## src/rtl/instr_fetch_unit.sv

```systemverilog
// PC + fetch stage: drives word-indexed imem, registers {instr, pc, pc+4}; 1-cycle pc->out latency.
// Holds output under !out_ready (pc stalls); redirects flush; misaligned/out-of-range pc parks in sticky FAULT.
module instr_fetch_unit #(
    parameter logic [31:0] RESET_PC   = 32'h0000_0000,
    parameter int          IMEM_WORDS = 1024,
    parameter logic [31:0] NOP_INSTR  = 32'h0000_0013
) (
    input  logic        clk,
    input  logic        reset,
    output logic [31:0] imem_addr,
    input  logic [31:0] imem_rdata,
    output logic        out_valid,
    input  logic        out_ready,
    output logic [31:0] out_instr,
    output logic [31:0] out_pc,
    output logic [31:0] out_pc_plus4,
    input  logic        redirect_valid,
    input  logic [31:0] redirect_target,
    output logic        fault,
    output logic [31:0] fault_addr,
    output logic [31:0] fetch_count
);
    typedef enum logic {RUN, FAULT} state_t;

    localparam logic [31:0] IMEM_LIMIT = 32'(IMEM_WORDS);

    state_t      state_q, state_d;
    logic [31:0] pc_q, pc_d;
    logic        valid_q, valid_d;
    logic [31:0] instr_q, instr_d;
    logic [31:0] opc_q, opc_d;
    logic [31:0] opc4_q, opc4_d;
    logic [31:0] faddr_q, faddr_d;
    logic [31:0] cnt_q, cnt_d;
    logic        advance;
    logic        pc_bad;

    assign imem_addr = {2'b00, pc_q[31:2]};
    assign advance   = !valid_q || out_ready;
    // Alignment is only a concern for RESET_PC; every later pc is checked at redirect.
    assign pc_bad    = (pc_q[1:0] != 2'b00) || ({2'b00, pc_q[31:2]} >= IMEM_LIMIT);

    always_comb begin
        state_d = state_q;
        pc_d    = pc_q;
        valid_d = valid_q;
        instr_d = instr_q;
        opc_d   = opc_q;
        opc4_d  = opc4_q;
        faddr_d = faddr_q;
        cnt_d   = cnt_q;
        if (state_q == RUN) begin
            if (valid_q && out_ready) begin
                cnt_d = cnt_q + 32'd1;
            end
            if (redirect_valid) begin
                valid_d = 1'b0;
                if (redirect_target[1:0] != 2'b00) begin
                    state_d = FAULT;
                    faddr_d = redirect_target;
                end else begin
                    pc_d = redirect_target;
                end
            end else if (advance) begin
                if (pc_bad) begin
                    state_d = FAULT;
                    faddr_d = pc_q;
                    valid_d = 1'b0;
                end else begin
                    instr_d = imem_rdata;
                    opc_d   = pc_q;
                    opc4_d  = pc_q + 32'd4;
                    valid_d = 1'b1;
                    pc_d    = pc_q + 32'd4;
                end
            end
        end
    end

    always_ff @(posedge clk) begin
        if (reset) begin
            state_q <= RUN;
            pc_q    <= RESET_PC;
            valid_q <= 1'b0;
            instr_q <= NOP_INSTR;
            opc_q   <= 32'd0;
            opc4_q  <= 32'd4;
            faddr_q <= 32'd0;
            cnt_q   <= 32'd0;
        end else begin
            state_q <= state_d;
            pc_q    <= pc_d;
            valid_q <= valid_d;
            instr_q <= instr_d;
            opc_q   <= opc_d;
            opc4_q  <= opc4_d;
            faddr_q <= faddr_d;
            cnt_q   <= cnt_d;
        end
    end

    assign out_valid    = valid_q;
    assign out_instr    = instr_q;
    assign out_pc       = opc_q;
    assign out_pc_plus4 = opc4_q;
    assign fault        = (state_q == FAULT);
    assign fault_addr   = faddr_q;
    assign fetch_count  = cnt_q;
endmodule
```

## config.mk

```make
export PLATFORM = asap7
export DESIGN_NAME = instr_fetch_unit
export DESIGN_NICKNAME = d
export VERILOG_FILES = /design/src/rtl/instr_fetch_unit.sv
export SDC_FILE = /design/constraint.sdc
export NUM_CORES = 1
export LEC_CHECK = 0
export ABC_AREA = 0
export BUFFER_PORTS_ARGS = -buffer_cell BUFx4_ASAP7_75t_R
export CORE_MARGIN = 1
export CORE_UTILIZATION = 50
export CORNER = WC
export DETAILED_ROUTE_END_ITERATION = 10
export GPL_ROUTABILITY_DRIVEN = 0
export PLACE_DENSITY = 0.77
export SYNTH_ARGS = -nofsm -noshare
export SYNTH_HDL_FRONTEND = slang
export SYNTH_SLANG_ARGS = --single-unit
```

## constraint.sdc

```tcl
# times in ps, capacitances in fF
create_clock -name clk -period 1250 [get_ports clk]
set_clock_uncertainty 20 [all_clocks]
set_input_delay 125 -clock clk [delete_from_list [all_inputs] [get_ports clk]]
set_output_delay 125 -clock clk [all_outputs]
set_load 1 [all_outputs]
```

==> flow_results.xml, run 1 <==
<?xml version="1.0" encoding="UTF-8"?>
<metrics>
  <group name="power_and_ir_drop">
    <metric name="power.leakage" unit="uW">2.432</metric>
    <metric name="post-layout-total-power" unit="uW">488.6</metric>
    <metric name="cellPowerDensity" unit="mW/mm^2">3059</metric>
    <metric name="sequentialPowerShare" unit="%">41.8</metric>
    <metric name="cellInternalPower" unit="uW">336.0</metric>
    <metric name="clock_power_share" unit="%">24.8</metric>
    <metric name="ir_worst_vdd" unit="mV">1.480</metric>
    <metric name="power_switching_share" unit="%">30.73</metric>
    <metric name="share_comb_of_total_power" unit="%">33.5</metric>
    <metric name="power_switching" unit="uW">150.2</metric>
  </group>
  <group name="worst_setup_path">
    <metric name="worst-r2r-cell-count" unit="">7</metric>
    <metric name="ff2ff_setup_slack" unit="ps">511</metric>
    <metric name="r2r_end" unit="">out_pc[16]</metric>
    <metric name="timing.setup.critical_path_class" unit="">in -&gt; reg</metric>
    <metric name="crit_buf_inv" unit="">3</metric>
    <metric name="critical_path.endpoint_type" unit="">register</metric>
    <metric name="cells_along_the_critical_path" unit="">BUFx4, BUFx2, AO32x2, NAND2x1, BUFx2, AOI211x1</metric>
    <metric name="critical-path-slowest-cell" unit="">NAND2x1</metric>
    <metric name="crit_path_max_fanout" unit="">41</metric>
    <metric name="critical_path.startpoint_type" unit="">input port</metric>
    <metric name="timing.critical_path.slowest_cell_delay" unit="ps">174</metric>
    <metric name="crit_family" unit="">buffers and inverters</metric>
    <metric name="cp.arrival" unit="ps">871</metric>
    <metric name="timing.critical_path.required" unit="ps">1332</metric>
    <metric name="rr_startpoint" unit="">pc_q[30]</metric>
    <metric name="critical-path-top-cell-by-count" unit="">BUFx2</metric>
  </group>
  <group name="floorplan">
    <metric name="die_w" unit="um">18.56</metric>
    <metric name="initial_utilization" unit="%">50.40</metric>
    <metric name="die_h" unit="um">18.56</metric>
    <metric name="floorplan.io_pins" unit="">262</metric>
    <metric name="die_area" unit="um^2">344.5</metric>
    <metric name="design.core.area" unit="um^2">272.2</metric>
    <metric name="row_count" unit="">61</metric>
  </group>
  <group name="hold_path">
    <metric name="worst_hold_launch" unit="">reset</metric>
    <metric name="hold-path-cell-count" unit="">2</metric>
    <metric name="worstHoldEndpoint" unit="">fetch_count[30]</metric>
    <metric name="holdCritPathClass" unit="">in -&gt; reg</metric>
  </group>
  <group name="timing">
    <metric name="worstMarginPinSlew" unit="ps">294.0</metric>
    <metric name="slew_viol_final" unit="">0</metric>
    <metric name="finalSetupTns" unit="ps">0</metric>
    <metric name="setup_repair_after_global_routing_missed_its_margin" unit="">no</metric>
    <metric name="fmaxAchievable" unit="MHz">1268</metric>
    <metric name="min_period_over_period" unit="%">63.08</metric>
    <metric name="setup_viol" unit="">0</metric>
    <metric name="final-hold-violation-count" unit="">0</metric>
    <metric name="period_minus_slack" unit="ps">788.6</metric>
    <metric name="timing.final.ws_setup" unit="ps">461.4</metric>
    <metric name="max_slew_margin" unit="%">8.126</metric>
  </group>
  <group name="synth">
    <metric name="synth_most_common_cell" unit="">INVx1</metric>
    <metric name="postSynthCellCount" unit="">1099</metric>
    <metric name="simple_gate_portion_of_the_synthesized_area" unit="%">21.25</metric>
    <metric name="synth_flop_cell" unit="">DFFHQNx1</metric>
    <metric name="synth_top_area_cells" unit="">DFFHQNx1, OA211x2, BUFx2</metric>
    <metric name="ys_seq_area_share" unit="%">40.82</metric>
    <metric name="area_share_of_the_leading_cell_type_in_the_synthesized_netlist" unit="%">40.82</metric>
    <metric name="synth-adder-area-share" unit="%">0</metric>
    <metric name="synth-async-reset-ratio" unit="%">0</metric>
    <metric name="yosys.area.top_type" unit="">DFFHQNx1</metric>
    <metric name="synth_compound_area_share" unit="%">16.85</metric>
    <metric name="syn_area" unit="um^2">137.2</metric>
    <metric name="main_combinational_cell_family_by_area_after_synthesis" unit="">simple AND/OR/NAND/NOR gates</metric>
    <metric name="synth-warning-count" unit="">1</metric>
    <metric name="synth_common_cells" unit="">INVx1, DFFHQNx1, BUFx2, OA211x2, NAND2x1</metric>
    <metric name="synth_xor_area_share" unit="%">3.072</metric>
    <metric name="ys_seq_elements" unit="">192</metric>
    <metric name="post_synth.cell_area_avg" unit="um^2">0.1248</metric>
    <metric name="count_of_cell_types_in_the_netlist" unit="">37</metric>
  </group>
  <group name="clock_network">
    <metric name="clockBufferDepth" unit="">2</metric>
    <metric name="postCtsSetupRepairBufs" unit="">0</metric>
    <metric name="cts-buffers-inserted" unit="">17</metric>
    <metric name="worstSkewPairLatency" unit="ps">128</metric>
    <metric name="cts_hold_repair.buffers" unit="">0</metric>
    <metric name="cts.htree.levels" unit="">4</metric>
    <metric name="cts-root-buf" unit="">BUFx4</metric>
    <metric name="clk_transition_reported_paths" unit="ps">30</metric>
    <metric name="ctsResizeCount" unit="">0</metric>
    <metric name="clock_tree_from_tritoncts" unit="">done</metric>
    <metric name="clock_sink_count" unit="">192</metric>
  </group>
  <group name="placed_design">
    <metric name="preCtsSetupSlack" unit="ps">368.1</metric>
    <metric name="io_buffers" unit="">259</metric>
    <metric name="dp_cells" unit="">1311</metric>
    <metric name="hpwlAfterDp" unit="um">1951</metric>
  </group>
  <group name="global_routing">
    <metric name="wire_length_of_the_first_global_routing_pass" unit="um">4257</metric>
    <metric name="grt_pass1_vias" unit="">8583</metric>
    <metric name="grt_usage" unit="%">9.398</metric>
    <metric name="overflow" unit="">0</metric>
    <metric name="largest_net_degree_at_the_start_of_global_routing" unit="">79</metric>
  </group>
  <group name="layout">
    <metric name="finalNonFillerCells" unit="">1343</metric>
    <metric name="drive_above_1_share" unit="%">42.26</metric>
    <metric name="area_growth" unit="%">16.46</metric>
    <metric name="fin_nets" unit="">1276</metric>
    <metric name="antenna_cells_inserted" unit="">0</metric>
    <metric name="fillCellCount" unit="">1393</metric>
  </group>
  <group name="route">
    <metric name="detailedRoute.firstIterationViolations" unit="">183</metric>
    <metric name="drc_viols" unit="">0</metric>
    <metric name="vias_per_cell" unit="">6.700</metric>
    <metric name="final_antenna_net_count" unit="">0</metric>
    <metric name="drt_wl_total" unit="um">2685</metric>
    <metric name="vias" unit="">8998</metric>
    <metric name="detail_route.wl_per_cell" unit="um">1.999</metric>
    <metric name="firstDrtPassIters" unit="">3</metric>
  </group>
  <group name="job">
    <metric name="drv.max_cap_violation_count" unit="">0</metric>
  </group>
  <group name="status">
    <metric name="run_status" unit="">complete, no violations</metric>
  </group>
</metrics>
-- per-layer routing --
metal	routed length [um]	part of all wire (%)	vias up	track usage [%]
M1	-	-	3597	-
M2	1044	39	4708	21.63
M3	1224	46	556	17.88
M4	315	12	137	4.319
M5	101	3.8	0	2.425
M6	0	0	0	0
M7	0	0	-	0
-- worst max-delay path by stage --
| stage | startpoint | to | cells past startpoint |
|---|---|---|---|
| 2_1_floorplan | fetch_count[5] | fetch_count[28] | 6 |
| 3_3_place_gp | redirect_valid | pc_q[4] | 6 |
| 3_5_place_dp | redirect_valid | pc_q[8] | 6 |
| 4_1_cts | redirect_valid | pc_q[31] | 6 |
| 5_1_grt | redirect_valid | pc_q[4] | 6 |
| 6_report | redirect_valid | pc_q[31] | 6 |
-- per-stage QoR --
stage	area, um^2	hold WS [ps]	util (%)
after detailed placement	151.9	60.33	55.82
after floorplan	137.2	56.82	-
after CTS	159.7	23.21	58.69
after global placement	151.9	61.09	55.82
final	159.7	25.78	58.69
after global routing	159.7	18.82	58.69
-- flip-flops by register name (all words and copies together) (netlist names) --
signal / cells
out_pc_plus4: 30
fault_addr: 32
out_pc: 32
fault: 1
out_instr: 32
pc_q: 32
fetch_count: 32
out_valid: 1
-- power by group through the flow --
| stage | clock [uW] | combinational (uW) | sequential (uW) |
|---|---|---|---|
| floorplan | 0 | 148 | 205 |
| global placement | 0 | 162 | 210 |
| detailed placement | 0 | 164 | 210 |
| CTS | 122 | 165 | 204 |
| global route | 126 | 172 | 205 |
| finish | 121 | 164 | 204 |
-- kinds of logic (layout without fill, tap and decap cells) --
| logic type | Yosys count | in the layout |
|---|---|---|
| xor+xnor | 26 | 26 |
| other cells | 1 | 2 |
| simple gates | 317 | 317 |
| compound gates | 186 | 186 |
| buf+inv | 377 | 498 |
| flops | 192 | 192 |
-- placed cells by master, fill, tap and decap left out, types with 22 or more instances in the layout --
| cell | Yosys | routed |
|---|---|---|
| XNOR2x2 | 23 | 23 |
| NAND2x1 | 77 | 77 |
| AND2x2 | 25 | 25 |
| DFFHQNx1 | 192 | 192 |
| BUFx4 | 0 | 260 |
| INVx1 | 198 | 197 |
| OAI21x1 | 41 | 41 |
| OA211x2 | 85 | 85 |
| NOR2x1 | 53 | 53 |
| OR2x2 | 59 | 59 |
| OR3x1 | 30 | 30 |
| AOI211x1 | 22 | 22 |
| AND3x1 | 32 | 32 |
-- final cells by class --
class                   instances  area, um^2  share of cell area [%]
well taps                     122       3.558                   2.227
clock buffers                  18       3.805                   2.382
tie cells                       2     0.08748                 0.05477
inverters                     199       8.748                   5.477
multi-input cells             529       56.48                   35.36
clock inverters                14       3.995                   2.501
flip-flops and latches        192       55.99                   35.05
repair buffers                267       27.06                   16.94
-- worst reg2reg max path: cells and delay by family (launching register included) --
family                 cells  stage delay [ps]
buffers and inverters      2              232
DFF                        1              107
and+or+nand+nor            5              363
Power figures use the tool's default switching activity.
==> run 2: changes to the inputs <==
Clock period 1250 ps to 820 ps, I/O delays scaled along.
==> flow_results.xml, run 2 (same netlist as run 1, synthesis figures left out) <==
<?xml version="1.0" encoding="UTF-8"?>
<metrics>
  <group name="timing">
    <metric name="hold_slack" unit="ps">10.91</metric>
    <metric name="slew_viol_final" unit="">0</metric>
    <metric name="setup_repair_after_global_routing_missed_its_margin" unit="">no</metric>
    <metric name="setup_viol" unit="">0</metric>
    <metric name="min_period_over_period" unit="%">72.17</metric>
    <metric name="max_slew_margin" unit="%">17.66</metric>
    <metric name="worstMarginPinSlew" unit="ps">263.5</metric>
    <metric name="finalSetupTns" unit="ps">0</metric>
    <metric name="timing.final.ws_setup" unit="ps">228.2</metric>
    <metric name="period_minus_slack" unit="ps">591.8</metric>
    <metric name="final-hold-violation-count" unit="">0</metric>
    <metric name="fmaxAchievable" unit="MHz">1690</metric>
  </group>
  <group name="floorplan">
    <metric name="die_h" unit="um">18.56</metric>
    <metric name="row_count" unit="">61</metric>
    <metric name="initial_utilization" unit="%">50.40</metric>
    <metric name="die_w" unit="um">18.56</metric>
    <metric name="floorplan.io_pins" unit="">262</metric>
    <metric name="design.core.area" unit="um^2">272.2</metric>
    <metric name="die_area" unit="um^2">344.5</metric>
  </group>
  <group name="global_routing">
    <metric name="grt_usage" unit="%">9.557</metric>
    <metric name="overflow" unit="">0</metric>
    <metric name="largest_net_degree_at_the_start_of_global_routing" unit="">83</metric>
    <metric name="wire_length_of_the_first_global_routing_pass" unit="um">4316</metric>
    <metric name="grt_pass1_vias" unit="">8584</metric>
  </group>
  <group name="placed_design">
    <metric name="hpwlAfterDp" unit="um">1966</metric>
    <metric name="io_buffers" unit="">259</metric>
    <metric name="preCtsSetupSlack" unit="ps">177.4</metric>
    <metric name="dpl_cell_area" unit="um^2">152.3</metric>
  </group>
  <group name="worst_setup_path">
    <metric name="crit_buf_inv" unit="">2</metric>
    <metric name="timing.critical_path.slowest_cell_delay" unit="ps">134</metric>
    <metric name="crit_path_max_fanout" unit="">33</metric>
    <metric name="critical-path-slowest-cell" unit="">NAND2x1</metric>
    <metric name="crit_family" unit="">buffers and inverters</metric>
    <metric name="cells_along_the_critical_path" unit="">OA31x2, BUFx2, NAND2x1, BUFx5, OA211x2</metric>
    <metric name="timing.setup.critical_path_class" unit="">reg -&gt; reg</metric>
    <metric name="critical_path.startpoint_type" unit="">register</metric>
    <metric name="critical_path.endpoint_type" unit="">register</metric>
    <metric name="cp.arrival" unit="ps">674</metric>
    <metric name="timing.critical_path.required" unit="ps">902</metric>
  </group>
  <group name="layout">
    <metric name="final_design_area_no_fill" unit="um^2">162.4</metric>
    <metric name="fin_nets" unit="">1314</metric>
    <metric name="finalCoreUtilization" unit="%">59.69</metric>
    <metric name="layout.cells.most_common_list" unit="">BUFx4, INVx1, DFFHQNx1</metric>
    <metric name="layout_commonest_cell" unit="">BUFx4</metric>
    <metric name="drive_above_1_share" unit="%">44.00</metric>
    <metric name="area_growth" unit="%">18.43</metric>
    <metric name="antenna_cells_inserted" unit="">0</metric>
  </group>
  <group name="route">
    <metric name="detailedRoute.firstIterationViolations" unit="">235</metric>
    <metric name="drc_viols" unit="">0</metric>
    <metric name="detail_route.wl_per_cell" unit="um">1.983</metric>
    <metric name="vias_per_cell" unit="">6.576</metric>
    <metric name="firstDrtPassIters" unit="">4</metric>
    <metric name="drt_wl_total" unit="um">2738</metric>
    <metric name="final_antenna_net_count" unit="">0</metric>
    <metric name="vias" unit="">9081</metric>
  </group>
  <group name="clock_network">
    <metric name="clock_sink_count" unit="">192</metric>
    <metric name="cts.htree.levels" unit="">4</metric>
    <metric name="clk_transition_reported_paths" unit="ps">29</metric>
    <metric name="ctsResizeCount" unit="">0</metric>
    <metric name="clockBufferDepth" unit="">2</metric>
    <metric name="cts-root-buf" unit="">BUFx4</metric>
    <metric name="clock_tree_from_tritoncts" unit="">done</metric>
    <metric name="worstSkewPairLatency" unit="ps">129</metric>
    <metric name="postCtsSetupRepairBufs" unit="">0</metric>
    <metric name="cts-buffers-inserted" unit="">17</metric>
  </group>
  <group name="hold_path">
    <metric name="holdCritPathClass" unit="">in -&gt; reg</metric>
  </group>
  <group name="status">
    <metric name="run_status" unit="">complete, no violations</metric>
  </group>
  <group name="power_and_ir_drop">
    <metric name="ir_worst_vdd" unit="mV">2.432</metric>
    <metric name="cellPowerDensity" unit="mW/mm^2">4618</metric>
    <metric name="power.leakage" unit="uW">2.477</metric>
  </group>
  <group name="job">
    <metric name="drv.max_cap_violation_count" unit="">0</metric>
  </group>
</metrics>
[run 2: changes by cell type in the layout (fill, tap and decap cells not counted), sizes merged]
cell / delta
BUF: +39
CKINVDC: -1
[run 2: repair_timing]
| item | in CTS | in global routing |
|---|---|---|
| setup endpoints to repair | 0 | 0 |
| hold buffers | 32 | 3 |
| hold endpoints to repair | 34 | 3 |
[run 2: metal layers]
layer	global-route usage (%)	wire [um]	vias up
M5	2.744	110	2
M7	0	0	-
M1	-	-	3673
M3	17.84	1228	503
M4	3.865	294	135
M6	0	0	0
M2	22.64	1104	4768
[run 2: final cells by class]
class                           instances  area, um^2
Clock inverter                         13       3.674
Sequential cell                       192       55.99
Tie cell                                2     0.08748
Inverter                              199       8.748
Timing Repair Buffer                  305       29.98
Fill cell                            1401       109.7
Multi-Input combinational cell        529       56.48
Tap cell                              122       3.558
Clock buffer                           19       3.922
[run 2: worst paths after layout]
kind                            slack [ps]  cells after the start               start          endpoint
worst max-delay path                   228                      5           out_valid          pc_q[12]
worst min-delay path                    11                      4  redirect_target[7]           pc_q[7]
worst max register to register         228                      5           out_valid          pc_q[12]
worst min register to register          60                      1    out_pc_plus4[31]  out_pc_plus4[31]
[run 2: where the power goes]
| group | internal [uW] | switching (uW) |
|---|---|---|
| clock | 90.7 | 96.7 |
| sequential | 284 | 26.1 |
| combinational | 142 | 108 |
| total | 517 | 231 |
[run 2: worst reg2reg max path, stage by stage, from the launching register on]
cell      delay, ps
DFFHQNx1        120
OA31x2           52
BUFx2            86
NAND2x1         137
BUFx5            98
OA211x2          54
[run 2: metrics by stage]
| stage | power (uW) | std cells |
|---|---|---|
| global placement | 567.5 | 1314 |
| detailed placement | 569.8 | 1314 |
| floorplan | 537.0 | 1100 |
| global route | 774.5 | 1381 |
| CTS | 753.8 | 1378 |
| finish | 750.2 | 1381 |
==> run 3: changes to the inputs <==
Settings changed: PLACE_DENSITY 0.77 to 0.8.
Clock period 820 ps to 540 ps, I/O delays scaled along.
==> flow_results.xml, run 3 (same netlist as run 1, synthesis figures left out) <==
<?xml version="1.0" encoding="UTF-8"?>
<metrics>
  <group name="route">
    <metric name="wirelength_m2" unit="um">1088</metric>
    <metric name="vias_per_cell" unit="">6.553</metric>
    <metric name="firstDrtPassIters" unit="">6</metric>
    <metric name="detail_route.wl_per_cell" unit="um">1.950</metric>
    <metric name="drt_wl_total" unit="um">2876</metric>
    <metric name="drc_viols" unit="">0</metric>
    <metric name="detailedRoute.firstIterationViolations" unit="">242</metric>
    <metric name="final_antenna_net_count" unit="">0</metric>
    <metric name="m3WireLength" unit="um">1346</metric>
    <metric name="vias" unit="">9666</metric>
    <metric name="m4_length" unit="um">347</metric>
    <metric name="top_layer" unit="">M5</metric>
  </group>
  <group name="floorplan">
    <metric name="die_area" unit="um^2">344.5</metric>
    <metric name="floorplan.io_pins" unit="">262</metric>
    <metric name="initial_utilization" unit="%">50.40</metric>
    <metric name="die_w" unit="um">18.56</metric>
    <metric name="row_count" unit="">61</metric>
    <metric name="die_h" unit="um">18.56</metric>
    <metric name="design.core.area" unit="um^2">272.2</metric>
  </group>
  <group name="power_and_ir_drop">
    <metric name="ir_worst_vdd" unit="mV">3.670</metric>
    <metric name="cellPowerDensity" unit="mW/mm^2">6845</metric>
    <metric name="power.leakage" unit="uW">2.602</metric>
  </group>
  <group name="worst_setup_path">
    <metric name="critical-path-slowest-cell" unit="">DFFHQNx1</metric>
    <metric name="critical_path.startpoint_type" unit="">register</metric>
    <metric name="crit_family" unit="">buffers and inverters</metric>
    <metric name="cells_along_the_critical_path" unit="">OA31x2, BUFx3, NAND2x1, BUFx6f, AOI221x1, BUFx2</metric>
    <metric name="critical_path.endpoint_type" unit="">register</metric>
    <metric name="timing.setup.critical_path_class" unit="">reg -&gt; reg</metric>
    <metric name="timing.critical_path.slowest_cell_delay" unit="ps">120</metric>
    <metric name="crit_buf_inv" unit="">3</metric>
    <metric name="cp.arrival" unit="ps">603</metric>
    <metric name="crit_path_max_fanout" unit="">33</metric>
    <metric name="timing.critical_path.required" unit="ps">626</metric>
  </group>
  <group name="placed_design">
    <metric name="dp_cells" unit="">1343</metric>
    <metric name="io_buffers" unit="">259</metric>
    <metric name="preCtsSetupSlack" unit="ps">54.94</metric>
    <metric name="hpwlAfterDp" unit="um">2048</metric>
  </group>
  <group name="clock_network">
    <metric name="worstSkewPairLatency" unit="ps">127</metric>
    <metric name="postCtsSetupRepairBufs" unit="">0</metric>
    <metric name="cts-buffers-inserted" unit="">17</metric>
    <metric name="clockBufferDepth" unit="">2</metric>
    <metric name="cts_hold_repair.buffers" unit="">100</metric>
    <metric name="ctsResizeCount" unit="">0</metric>
    <metric name="clk_transition_reported_paths" unit="ps">28</metric>
    <metric name="cts-root-buf" unit="">BUFx4</metric>
    <metric name="clock_tree_from_tritoncts" unit="">done</metric>
    <metric name="cts.htree.levels" unit="">4</metric>
    <metric name="clock_sink_count" unit="">192</metric>
  </group>
  <group name="timing">
    <metric name="setup_repair_after_global_routing_missed_its_margin" unit="">no</metric>
    <metric name="max_slew_margin" unit="%">34.31</metric>
    <metric name="setup_viol" unit="">0</metric>
    <metric name="worstMarginPinSlew" unit="ps">210.2</metric>
    <metric name="fmaxAchievable" unit="MHz">1932</metric>
    <metric name="min_period_over_period" unit="%">95.87</metric>
    <metric name="final-hold-violation-count" unit="">0</metric>
    <metric name="slew_viol_final" unit="">0</metric>
    <metric name="period_minus_slack" unit="ps">517.7</metric>
    <metric name="timing.final.ws_setup" unit="ps">22.32</metric>
    <metric name="finalSetupTns" unit="ps">0</metric>
  </group>
  <group name="global_routing">
    <metric name="grt_usage" unit="%">9.980</metric>
    <metric name="largest_net_degree_at_the_start_of_global_routing" unit="">56</metric>
    <metric name="grt_pass1_vias" unit="">9199</metric>
    <metric name="overflow" unit="">0</metric>
    <metric name="wire_length_of_the_first_global_routing_pass" unit="um">4516</metric>
  </group>
  <group name="layout">
    <metric name="layout_commonest_cell" unit="">BUFx4</metric>
    <metric name="antenna_cells_inserted" unit="">0</metric>
    <metric name="layout.cells.most_common_list" unit="">BUFx4, INVx1, DFFHQNx1</metric>
    <metric name="finalNonFillerCells" unit="">1475</metric>
    <metric name="area.sequential" unit="um^2">55.99</metric>
    <metric name="area_taken_by_multi_input_logic_gates" unit="um^2">56.48</metric>
    <metric name="fillCellCount" unit="">1284</metric>
    <metric name="area_growth" unit="%">23.43</metric>
    <metric name="fin_nets" unit="">1408</metric>
    <metric name="drive_above_1_share" unit="%">47.89</metric>
  </group>
  <group name="job">
    <metric name="drv.max_cap_violation_count" unit="">0</metric>
  </group>
  <group name="status">
    <metric name="run_status" unit="">complete, no violations</metric>
  </group>
  <group name="hold_path">
    <metric name="holdCritPathClass" unit="">in -&gt; reg</metric>
  </group>
</metrics>
## run 3: changes by cell type in the layout (fill, tap and decap cells not counted), sizes merged
cell	before	now
CKINVDC	10	7
BUF	324	419
INV	202	204
## run 3: layout make-up
cell class	instances	share of cell area [%]
Tap cell	122	2.101
Sequential cell	192	33.07
Timing Repair Buffer	399	22.13
Clock inverter	12	1.679
Clock buffer	20	2.437
Inverter	199	5.168
Tie cell	2	0.05168
Multi-Input combinational cell	529	33.36
## run 3: worst paths after layout
path              slack, ps              from                to  depth (start not counted)
setup / recovery         22         out_valid           pc_q[9]                          6
hold / removal            6     imem_rdata[4]      out_instr[4]                          5
hold reg to reg          60  out_pc_plus4[30]  out_pc_plus4[30]                          1
setup reg to reg         22         out_valid           pc_q[9]                          6
## run 3: metrics by stage
step | power [uW] | utilization, % | hold WS (ps) | instance area [um^2]
after floorplan | 814.5 | - | 56.82 | 137.2
after global placement | 874.9 | 56.96 | 60.64 | 155.0
after detailed placement | 878.7 | 56.96 | 60.19 | 155.0
after CTS | 1162 | 62.20 | 1.737 | 169.3
after global routing | 1196 | 62.20 | 2.648 | 169.3
final | 1159 | 62.20 | 6.049 | 169.3
## run 3: metal layers
layer / vias up / GRT usage [%]
M7: - / 0
M6: 0 / 0
M5: 0 / 2.637
M4: 135 / 4.194
M3: 599 / 19.48
M2: 5071 / 22.67
M1: 3861 / -
## run 3: worst min-delay path: stages
cell and delay, ps:
BUFx2 25, BUFx4 38, INVx1 13, NAND2x1 12, AO21x1 30
## run 3: power breakdown
group	internal, uW	switching [uW]
Combinational	232	179
Sequential	431	32.2
Clock	141	141
